<file path="src/rtl/lm_sm_sequencer.sv">
// LM/SM sequencer: expands one load/store-multiple into single-register micro-ops,
// issued lowest register first at ascending addresses, while holding fetch/decode.
module lm_sm_sequencer #(
    parameter int DATA_W    = 16,
    parameter int NREGS     = 8,
    parameter int IDX_W     = 3,
    parameter int ADDR_STEP = 1
) (
    input  logic              clock,
    input  logic              reset,
    input  logic              start,
    input  logic              is_store,
    input  logic [DATA_W-1:0] base_addr,
    input  logic [NREGS-1:0]  reg_mask,
    input  logic              hold,
    input  logic              flush,
    output logic              busy,
    output logic              stall_fetch,
    output logic              uop_valid,
    output logic              uop_is_store,
    output logic [IDX_W-1:0]  uop_reg,
    output logic [DATA_W-1:0] uop_addr,
    output logic              uop_last,
    output logic              done
);

    typedef enum logic {
        IDLE = 1'b0,
        SEQ  = 1'b1
    } state_t;

    state_t            state_q, state_d;
    logic [NREGS-1:0]  rem_mask_q, rem_mask_d;
    logic [DATA_W-1:0] addr_q, addr_d;
    logic              op_q, op_d;
    logic              done_q, done_d;

    logic              in_seq;
    logic              accept;
    logic              fire;
    logic              is_last;
    logic [IDX_W-1:0]  low_idx;

    function automatic logic [IDX_W-1:0] lowest_idx(input logic [NREGS-1:0] m);
        logic [IDX_W-1:0] idx;
        idx = '0;
        for (int i = NREGS - 1; i >= 0; i--) begin
            if (m[i]) idx = IDX_W'(i);
        end
        return idx;
    endfunction

    function automatic logic single_bit(input logic [NREGS-1:0] m);
        return (m != '0) && ((m & (m - NREGS'(1))) == '0);
    endfunction

    always_ff @(posedge clock or negedge reset) begin
        if (!reset) begin
            state_q    <= IDLE;
            rem_mask_q <= '0;
            addr_q     <= '0;
            op_q       <= 1'b0;
            done_q     <= 1'b0;
        end else begin
            state_q    <= state_d;
            rem_mask_q <= rem_mask_d;
            addr_q     <= addr_d;
            op_q       <= op_d;
            done_q     <= done_d;
        end
    end

    always_comb begin
        in_seq     = (state_q == SEQ);
        accept     = start & ~flush & ~in_seq;
        fire       = in_seq & ~hold & ~flush;
        is_last    = single_bit(rem_mask_q);
        low_idx    = lowest_idx(rem_mask_q);

        state_d    = state_q;
        rem_mask_d = rem_mask_q;
        addr_d     = addr_q;
        op_d       = op_q;
        done_d     = 1'b0;

        // Flush outranks both a new start and an in-flight sequence, and never signals done.
        if (flush) begin
            state_d    = IDLE;
            rem_mask_d = '0;
        end else if (accept) begin
            rem_mask_d = reg_mask;
            addr_d     = base_addr;
            op_d       = is_store;
            if (reg_mask != '0) state_d = SEQ;
            else                done_d  = 1'b1;
        end else if (fire) begin
            rem_mask_d = rem_mask_q & ~(NREGS'(1) << low_idx);
            addr_d     = addr_q + DATA_W'(ADDR_STEP);
            if (is_last) begin
                state_d = IDLE;
                done_d  = 1'b1;
            end
        end
    end

    // Gating with reset keeps stall_fetch low while reset is held, even if start is asserted.
    assign stall_fetch  = reset & ((accept & (reg_mask != '0)) | in_seq);
    assign busy         = in_seq;
    assign uop_valid    = fire;
    assign uop_is_store = in_seq & op_q;
    assign uop_reg      = in_seq ? low_idx : '0;
    assign uop_addr     = in_seq ? addr_q : '0;
    assign uop_last     = in_seq & is_last;
    assign done         = done_q;

endmodule

</file>
<file path="config.mk">
export PLATFORM = ihp-sg13g2
export DESIGN_NAME = lm_sm_sequencer
export DESIGN_NICKNAME = d
export VERILOG_FILES = /design/src/rtl/lm_sm_sequencer.sv
export SDC_FILE = /design/constraint.sdc
export NUM_CORES = 1
export LEC_CHECK = 0
export BUFFER_PORTS_ARGS = -buffer_cell sg13g2_buf_1
export CORE_MARGIN = 30
export CORE_UTILIZATION = 40
export CTS_CLUSTER_SIZE = 4
export DETAILED_ROUTE_END_ITERATION = 16
export PLACE_DENSITY = 0.69
export SYNTH_ARGS = -nofsm -noshare
export SYNTH_HDL_FRONTEND = slang
export SYNTH_SLANG_ARGS = --single-unit
</file>
<file path="constraint.sdc">
create_clock -name clock -period 1.6 [get_ports clock]
set_clock_uncertainty 0.2 [all_clocks]
set_input_delay 0.08 -clock clock [delete_from_list [all_inputs] [get_ports clock]]
set_output_delay 0.08 -clock clock [all_outputs]
set_load 0.005 [all_outputs]
</file>
=== Word level (Yosys, flattened, before mapping) ===
Cells that the tools add are included.

* Input port bits: 30
* Register bits after elaboration: 27
* Word-level logic and storage cells: 59

* Bitwise logic cells: 15
* Shift operators: 1
* Mux-type cells: 25
* Reductions and logical operators: 10
* Equal/unequal tests: 1
* $add $sub $neg: 2

{| class="wikitable"
|+ Operators with widths
! kind !! count
|-
| two-way mux 16 bit || 3
|-
| two-way mux 3 bit || 9
|-
| two-way mux 8 bit || 3
|-
| adder 16 x 1 -> 16 bit, second input constant || 1
|-
| AND 8 bit || 2
|-
| nonzero test 8 bit || 2
|-
| two-way mux 1 bit || 10
|-
| AND 1 bit || 8
|-
| logical NOT 8 bit || 1
|-
| inverter 8 bit || 1
|-
| left shift 1 x 3 -> 8 bit, first input constant || 1
|-
| subtractor 8 x 1 -> 8 bit, second input constant || 1
|-
| nonzero test 3 bit || 2
|-
| AND reduction 2 bit || 2
|-
| inequality test 3 x 2 -> 1 bit, second input constant || 1
|-
| inverter 1 bit || 3
|-
| AND reduction 3 bit || 1
|-
| nonzero test 2 bit || 1
|-
| logical AND 1 bit || 1
|-
| OR 1 bit || 1
|}

=== Logic depth before layout (Yosys ltp) ===
Gate-level depths: netlist (run 1).

* Word-level depth: 14
* Depth in mapped cells: 6
* Depth with buffers taken out: 5

=== Least setup slack after synthesis (run 1) ===
OpenSTA, ideal clock, no wires.

* Kind: reg2reg
* From: reg addr_q[0]
* To: reg addr_q[11]
* Data required time: 1.272 ns
* Stages on the path, launching flop included: 7
* Setup time: 0.128 ns
* Arrival time: 0.914 ns
* Slack: 0.358 ns
* Clock period less this slack: 1.242 ns
* Path through: dfrbpq_1 -> nand3_1 -> nor4_2 -> buf_8 -> nand4_1 -> xor2_1 -> o21ai_1

* Longest elaborated chain between the ends: 3

{| class="wikitable"
|+ RTL lines
! item !! line !! text
|-
| from (decl) || 34 || <nowiki>logic [DATA_W-1:0] addr_q, addr_d;</nowiki>
|-
| from (signal assigned) || 67 || <nowiki>addr_q <= addr_d;</nowiki>
|-
| adder 16 x 1 -> 16 bit || 98 || <nowiki>addr_d = addr_q + DATA_W'(ADDR_STEP);</nowiki>
|-
| two-way mux 16 bit || 96 || <nowiki>end else if (fire) begin</nowiki>
|-
| two-way mux 16 bit || 90 || <nowiki>end else if (accept) begin</nowiki>
|}

No other way between the ends. The select of a mux whose other input is x is not followed.
A chain may end at the register's enable or synchronous reset.

=== Final worst setup path (run 1) ===
* From: reg rem_mask_q[2]
* To: out uop_last

* Longest elaborated chain between the ends: 5
* Elaborated cells between the ends (all ways): 6
* Those cells by class: 1 x add/sub; 2 x bitwise; 3 x reduce/logical

{| class="wikitable"
|+ RTL lines
! item !! line !! text
|-
| from (decl) || 33 || <nowiki>logic [NREGS-1:0] rem_mask_q, rem_mask_d;</nowiki>
|-
| from (signal assigned) || 66 || <nowiki>rem_mask_q <= rem_mask_d;</nowiki>
|-
| subtractor 8 x 1 -> 8 bit || 54 || <nowiki>return (m != '0) && ((m & (m - NREGS'(1))) == '0);</nowiki>
|-
| AND 8 bit || 54 ||
|-
| logical NOT 8 bit || 54 ||
|-
| logical AND 1 bit * || 54 ||
|-
| AND 1 bit * || 113 || <nowiki>assign uop_last = in_seq & is_last;</nowiki>
|-
| to (decl) || 23 || <nowiki>output logic uop_last,</nowiki>
|}

Every way passes the cells marked *; elsewhere a longest branch is shown, timed or not.

==> impl_metrics.json, run 1 <==
{
  "status": "finished clean",
  "worstRegToRegCells": 6,
  "path_clk_slew_ns": 0.05,
  "drc": 0,
  "ios": 55,
  "routed_wl_um": 7280,
  "fin_setup_tns_ns": 0,
  "post_drt_wl_per_cell_um": 23.9,
  "final_cells": 305,
  "ys_seq_area_frac": 0.434,
  "cts-htree-levels": 2,
  "via_per_inst": 5.49,
  "min_path_type": "primary input to flop",
  "cts_sinks": 27,
  "dp.cells": 268,
  "hpwl_um": 5810,
  "startpoint_type": "flop",
  "drv_cap": 0,
  "seqCellArea_um2": 1320,
  "drv_fanout": 0,
  "grt.overflow.total": 0,
  "ir_drop_mv": 4.14,
  "ys_warn_count": 1,
  "syn_nets": 237,
  "fin_nets": 336,
  "synth_seq_cells": 27,
  "synthCells": 207,
  "yosys-top-cells-area": "dfrbpq_1 43%, xor2_1 6.7%, and2_1 6.6%",
  "cts_tree": "done",
  "drive_gt1_frac": 0.0426,
  "setup_viol": 0,
  "final_antenna_net_count": 0,
  "die_y_um": 147,
  "fp.dieW_um": 147,
  "worst_setup_path_end_kind": "primary output",
  "grt_pass1_wl_um": 10900,
  "start_util": 0.403,
  "wl_metal3_um": 3260,
  "rsz0062_at_grt": "false",
  "cts_buffers": 5,
  "grt_max_degree": 9,
  "vias": 1674,
  "finalHoldViolations": 0,
  "num-fill-cells": 469,
  "antenna_cells": 0,
  "antenna_found_initial": 0,
  "grt_use_total": 0.0444,
  "worstPathRequired_ns": 1.32,
  "cts_root_buffer": "buf_4",
  "syn_to_final_growth_pct": 32.3,
  "cp.arrival_ns": 1.25,
  "layout_min_cycle_time_ns": 1.53,
  "design.core.area_um2": 7550,
  "rows": 23,
  "insertion_delay_ns": 0.19,
  "highest-signal-layer": "Metal4",
  "gp_congestion": 0.534,
  "yosysTopAreaCellShare": 0.434,
  "synth_cell_types": 29,
  "place_ws_ns": 0.251,
  "fmax_mhz": 655,
  "finalMaxSlewViolations": 0,
  "port_buffers": 54,
  "metal4_length_um": 121,
  "r2r_slack_ns": 0.09,
  "multi_input_area_um2": 1570,
  "critPathMaxFanout": 7,
  "worst_slew_margin_rel": 0.886,
  "drt_iter0_drc": 74,
  "worst_slack_ns": 0.0725,
  "synth.largest_area_cell": "dfrbpq_1",
  "wl_metal2_um": 3900,
  "grt_pass1_vias": 1667,
  "tightest_slew_ns": 0.286,
  "period_share": 0.955,
  "die_area_um2": 21700,
  "whs_path_depth": 3,
  "clockBufferDepth": 2,
  "syn_area_per_cell_um2": 14.7,
  "leakage_nw": 235,
  "crit_type": "flop to primary output",
  "first_pass_iters": 4,
  "p_per_area_nw_per_um2": 450,
  "synth_area_um2": 3050,
  "hold-worst-slack_ns": 0.0352,
  "tapCellCount": 0
}
-- final cells by class --
type,count,area share
multi-input combinational,158,0.389
sequential,27,0.328
timing repair buffer,100,0.244
inverter,14,0.0189
clock buffer,5,0.0180
clock inverter,1,0.00135
-- cell usage in the layout, fill, tap and decap left out, types with 5 or more instances in the layout --
master | netlist | routed
nor2b_1 | 6 | 5
nand4_1 | 7 | 7
nand2_1 | 23 | 23
nand2b_1 | 5 | 5
a22oi_1 | 5 | 5
dfrbpq_1 | 27 | 27
a21oi_1 | 10 | 10
and2_1 | 22 | 22
nor2_1 | 13 | 13
o21ai_1 | 21 | 21
buf_1 | 5 | 69
xor2_1 | 14 | 14
buf_4 | 1 | 5
inv_1 | 14 | 15
nand3_1 | 10 | 10
dlygate4sd3_1 | 0 | 28
-- layer usage --
| layer | track usage | vias up |
|---|---|---|
| Metal5 | 0 | - |
| Metal4 | 0 | 0 |
| Metal3 | 0.0732 | 25 |
| Metal2 | 0.108 | 731 |
| Metal1 | - | 918 |
-- power by group --
| part | internal (mW) | switching [mW] | total [mW] |
|---|---|---|---|
| Sequential | 1.07 | 0.0796 | 1.15 |
| Clock | 0.118 | 0.139 | 0.256 |
| Combinational | 0.214 | 0.198 | 0.413 |
-- stage by stage --
step | utilization | total power, mW | cell area, um2
6_report | 0.534 | 1.82 | 4030
5_1_grt | 0.534 | 1.90 | 4030
4_1_cts | 0.530 | 1.82 | 4000
3_5_place_dp | 0.459 | 1.52 | 3470
3_3_place_gp | 0.459 | 1.52 | 3470
2_1_floorplan | - | 1.38 | 3050
-- sequential cells by signal (all words and copies together) (netlist names) --
| register | cells |
|---|---|
| addr_q | 16 |
| busy | 1 |
| done | 1 |
| op_q | 1 |
| rem_mask_q | 8 |
-- synthesized netlist by cell type --
cell type  instances
a21o_1             3
a21oi_1           10
a221oi_1           1
a22oi_1            5
and2_1            22
and3_1             1
and4_1             2
and4_2             1
buf_1              5
buf_2              1
buf_4              1
buf_8              1
dfrbpq_1          27
inv_1             14
mux2_1             1
nand2_1           23
nand2b_1           5
nand2b_2           1
nand3_1           10
nand4_1            7
nor2_1            13
nor2b_1            6
nor3_1             3
nor4_1             2
nor4_2             2
o21ai_1           21
or2_1              2
xnor2_1            3
xor2_1            14
-- critical path, stage by stage, from the launching register on --
cell      delay [ns]
dfrbpq_1        0.24
nor4_2          0.26
nand4_1         0.17
and4_1          0.13
and2_1          0.10
nor2_1          0.07
buf_1           0.09
-- kinds of logic after synthesis --
logic type                share of synthesized area
AOI/OAI and AO/OA                             0.127
and+or+nand+nor                               0.299
DFF                                           0.434
muxes                                       0.00596
buffers and inverters                        0.0524
xor gates and xnor gates                     0.0810
-- timing repair --
action / in CTS / in global routing
setup buffers: 0 / 3
endpoints found under the setup margin: 0 / 3
hold buffers: 28 / 0
endpoints found under the hold margin: 31 / 0
gates resized for setup: 0 / 2
-- worst paths after layout --
check,from,end
max,rem_mask_q[2],uop_last
min,flush,busy
max reg2reg,busy,rem_mask_q[3]
min reg2reg,op_q,op_q
max in group asynchronous,reset,rem_mask_q[6]
min in group asynchronous,reset,rem_mask_q[2]
(Power assumes the default switching activity.)
==> inputs of run 2 (changes only) <==
Settings changed: MAX_ROUTING_LAYER set to Metal4, RECOVER_POWER set to 100.
Clock period 1.6 ns to 1.81 ns, I/O delays scaled along.
==> impl_metrics.json, run 2 (synthesis gave the netlist of run 1 again) <==
{
  "path_clk_slew_ns": 0.05,
  "die_area_um2": 21700,
  "crit_type": "flop to primary output",
  "place_ws_ns": 0.274,
  "first_pass_iters": 4,
  "startpoint_type": "flop",
  "routed_wl_um": 7360,
  "final_cell_mix": "69 x buf_1, 28 x dlygate4sd3_1, 27 x dfrbpq_1",
  "grt_use_total": 0.0650,
  "grt_pass1_vias": 1805,
  "cp.arrival_ns": 1.36,
  "worst_setup_path_end_kind": "primary output",
  "antenna_cells": 0,
  "gp_congestion": 0.667,
  "drc": 0,
  "top_register": "addr_q",
  "tightest_slew_ns": 0.468,
  "design.core.area_um2": 7550,
  "post_drt_wl_per_cell_um": 24.4,
  "status": "finished clean",
  "antenna_found_initial": 0,
  "grt_max_degree": 9,
  "syn_to_final_growth_pct": 31.3,
  "wl_metal2_um": 4070,
  "worstPathRequired_ns": 1.52,
  "cts_root_buffer": "buf_4",
  "hold-worst-slack_ns": 0.00890,
  "drive_gt1_frac": 0.0298,
  "insertion_delay_ns": 0.19,
  "fin_area_um2": 4000,
  "ios": 55,
  "hpwl_um": 5910,
  "final_antenna_net_count": 0,
  "min_path_type": "primary input to flop",
  "drv_cap": 0,
  "worst_slew_margin_rel": 0.813,
  "worst_slack_ns": 0.162,
  "fp.dieW_um": 147,
  "finalMaxSlewViolations": 0,
  "fin_setup_tns_ns": 0,
  "r2r-start": "addr_q[0]",
  "grt.overflow.total": 0,
  "rsz0062_at_grt": "false",
  "final_common_cell": "buf_1",
  "cts_sinks": 27,
  "finalHoldViolations": 0,
  "rows": 23,
  "cp-startpoint": "busy",
  "postCtsSetupRepairBufs": 0,
  "placed_cell_area_um2": 3470,
  "via_per_inst": 5.40,
  "period_share": 0.910,
  "p_per_area_nw_per_um2": 399,
  "tapCellCount": 0,
  "holdCritStartpoint": "flush",
  "cts_buffers": 5,
  "die_y_um": 147,
  "power_mw": 1.60,
  "cts-htree-levels": 2,
  "clockBufferDepth": 2,
  "port_buffers": 54,
  "fin_nets": 333,
  "metal4_length_um": 72,
  "leakage_nw": 242,
  "drv_fanout": 0,
  "setup_viol": 0,
  "start_util": 0.403,
  "ir_drop_mv": 2.09,
  "largest_register_ffs": 16,
  "layout_min_cycle_time_ns": 1.65,
  "critPathMaxFanout": 8,
  "largestRegisters": "addr_q (16), rem_mask_q (8)",
  "fmax_mhz": 607,
  "cts_tree": "done",
  "grt_pass1_wl_um": 11400,
  "drt_iter0_drc": 46,
  "vias": 1630,
  "wl_metal3_um": 3230
}
## run 2: routing by layer
layer / up-vias / global-route usage / part of all wire
Metal5: - / - / 0
Metal3: 14 / 0.0772 / 0.44
Metal1: 909 / - / -
Metal4: 0 / 0 / 0.0098
Metal2: 707 / 0.114 / 0.55
## run 2: worst paths after layout
check                      slack, ns       endpoint  cells past startpoint
min in group asynchronous       0.29           op_q                      2
min                            0.009  rem_mask_q[3]                      4
min reg2reg                     0.12           op_q                      1
max                             0.16    stall_fetch                      6
max reg2reg                     0.25     addr_q[15]                      6
max in group asynchronous       0.60  rem_mask_q[4]                      4
## run 2: layout make-up
cell class,instances,area (um2)
Inverter,14,76.2
Multi-Input combinational cell,158,1560
Clock buffer,5,72.6
Timing Repair Buffer,97,958
Clock inverter,1,5.44
Sequential cell,27,1320
Fill cell,444,3550
## run 2: critical path, cell delays in order, from the launching register on
cell and delay, ns:
dfrbpq_1 0.19, buf_1 0.14, nor2b_1 0.15, nor2b_1 0.33
nand2_1 0.15, a21oi_1 0.11, buf_1 0.09
## run 2: metrics by stage
stage          instances  utilization
6_report             302        0.529
5_1_grt              302        0.529
4_1_cts              302        0.530
3_5_place_dp         268        0.459
3_3_place_gp         268        0.459
2_1_floorplan        207            -
## run 2: timing repair
item / CTS / global route
gates resized for setup: 0 / 0
endpoints found under the hold margin: 29 / 0
hold buffers: 28 / 0
## run 2: report_power, final
part / total (mW) / internal (mW) / switching [mW]
Sequential: 1.01 / 0.943 / 0.0696
Clock: 0.225 / 0.104 / 0.121
Combinational: 0.360 / 0.184 / 0.176
Total: 1.60 / 1.23 / 0.367
==> inputs of run 3 (changes only) <==
Settings changed: CORE_UTILIZATION 40 to 45, PLACE_DENSITY 0.69 to 0.76.
==> impl_metrics.json, run 3 (synthesis gave the netlist of run 1 again) <==
{
  "status": "finished clean",
  "grt.overflow.total": 0,
  "period_share": 0.904,
  "p_per_area_nw_per_um2": 399,
  "clockBufferDepth": 2,
  "post_drt_wl_per_cell_um": 25.1,
  "cp-startpoint": "busy",
  "cp-endpoint": "rem_mask_q[3]",
  "first_pass_iters": 4,
  "crit_type": "flop to flop",
  "cp.arrival_ns": 1.52,
  "grt_pass1_wl_um": 11700,
  "use_metal2": 0.144,
  "grt_max_degree": 9,
  "syn_to_final_growth_pct": 31.4,
  "largestRegisters": "addr_q (16), rem_mask_q (8)",
  "grt_pass1_vias": 1774,
  "setup_viol": 0,
  "tightest_slew_ns": 0.413,
  "cp.depth": 6,
  "rsz0062_at_grt": "false",
  "drc": 0,
  "hpwl_um": 5710,
  "cts_sinks": 27,
  "antenna_cells": 0,
  "grt_use_total": 0.0725,
  "final_common_cell": "buf_1",
  "fmax_mhz": 611,
  "fin_setup_tns_ns": 0,
  "final_cells": 302,
  "tapCellCount": 0,
  "design.core.area_um2": 6480,
  "dp.cells": 268,
  "r2r_slack_ns": 0.17,
  "path_clk_slew_ns": 0.05,
  "drt_iter0_drc": 104,
  "worstRegToRegCells": 6,
  "ir_drop_mv": 6.94,
  "die_area_um2": 20200,
  "antenna_found_initial": 0,
  "top_register": "addr_q",
  "grt-busiest-layer": "Metal2",
  "r2r-end": "rem_mask_q[3]",
  "fp.dieW_um": 142,
  "grt_use_metal3": 0.0733,
  "worst-path-buf-inv": 3,
  "postCtsSetupRepairBufs": 0,
  "drive_gt1_frac": 0.0331,
  "startpoint_type": "flop",
  "final_cell_mix": "69 x buf_1, 28 x dlygate4sd3_1, 27 x dfrbpq_1",
  "cts_root_buffer": "buf_4",
  "worst_setup_path_end_kind": "flop",
  "routed_wl_um": 7570,
  "post-route-util": 0.618,
  "port_buffers": 54,
  "final_antenna_net_count": 0,
  "insertion_delay_ns": 0.19,
  "slowest_stage": "dlygate4sd3_1",
  "gp_congestion": 0.621,
  "min_path_type": "primary input to flop",
  "ios": 55,
  "vias": 1688,
  "crit_path_max_incr_delay_ns": 0.36,
  "drv_fanout": 0,
  "drv_cap": 0,
  "die_y_um": 142,
  "cts_tree": "done",
  "fin_nets": 333,
  "power_mw": 1.60,
  "use_metal4": 0,
  "finalHoldViolations": 0,
  "largest_register_ffs": 16,
  "crit_path_cell_trace": "nor2b_1 > nor2b_2 > buf_1 > a22oi_1 > inv_1 > dlygate4sd3_1",
  "start_util": 0.470,
  "cts_buffers": 5,
  "r2r-start": "busy",
  "leakage_nw": 178,
  "crit_family": "buffers and inverters",
  "cts-htree-levels": 2,
  "rows": 21,
  "worst_slew_margin_rel": 0.835,
  "layout_min_cycle_time_ns": 1.64,
  "num-fill-cells": 356,
  "finalMaxSlewViolations": 0,
  "via_per_inst": 5.59,
  "critPathMaxFanout": 8,
  "worstPathRequired_ns": 1.69
}
[run 3: area by class of cell]
| class | instances | area (um2) | share of cell area |
|---|---|---|---|
| clock inverters | 1 | 5.44 | 0.00136 |
| flip-flops and latches | 27 | 1320 | 0.330 |
| repair buffers | 97 | 958 | 0.239 |
| clock buffers | 5 | 72.6 | 0.0181 |
| inverters | 14 | 76.2 | 0.0190 |
| multi-input cells | 158 | 1570 | 0.392 |
[run 3: layer usage]
| layer | routed length [um] | vias to the layer above | part of all wire |
|---|---|---|---|
| Metal3 | 3060 | 53 | 0.40 |
| Metal5 | 0 | - | 0 |
| Metal1 | - | 908 | - |
| Metal2 | 4200 | 727 | 0.55 |
| Metal4 | 314 | 0 | 0.041 |
[run 3: per-stage QoR]
step           setup slack [ns]  area, um2  hold WS [ns]
2_1_floorplan             0.568       3050       -0.0139
3_3_place_gp              0.384       3460        0.0485
3_5_place_dp              0.307       3460        0.0487
4_1_cts                  0.0263       4000        0.0130
5_1_grt                  0.0532       4000        0.0451
6_report                  0.173       4000        0.0443
[run 3: timing repair]
item	in CTS	in global routing
hold buffers	28	0
resized for setup	0	1
hold endpoints to repair	28	0
setup endpoints to repair	0	1
[run 3: how the worst min path moves through the flow]
| stage | from | to | slack [ns] | depth (start not counted) |
|---|---|---|---|---|
| finish | flush | busy | 0.04 | 3 |
| CTS | flush | busy | 0.01 | 3 |
| floorplan | reset | addr_q[0] | -0.01 | 0 |
| global route | flush | busy | 0.05 | 3 |
| detailed placement | base_addr[3] | addr_q[3] | 0.05 | 3 |
| global placement | base_addr[13] | addr_q[13] | 0.05 | 3 |
[run 3: power breakdown]
group | total, mW | switching [mW] | internal, mW
registers | 1.01 | 0.0706 | 0.943
logic | 0.360 | 0.175 | 0.185
clock network | 0.225 | 0.121 | 0.104
total | 1.60 | 0.367 | 1.23
[run 3: worst min-delay path: stages]
cell	delay (ns)
buf_1	0.11
nand2b_2	0.14
o21ai_1	0.06
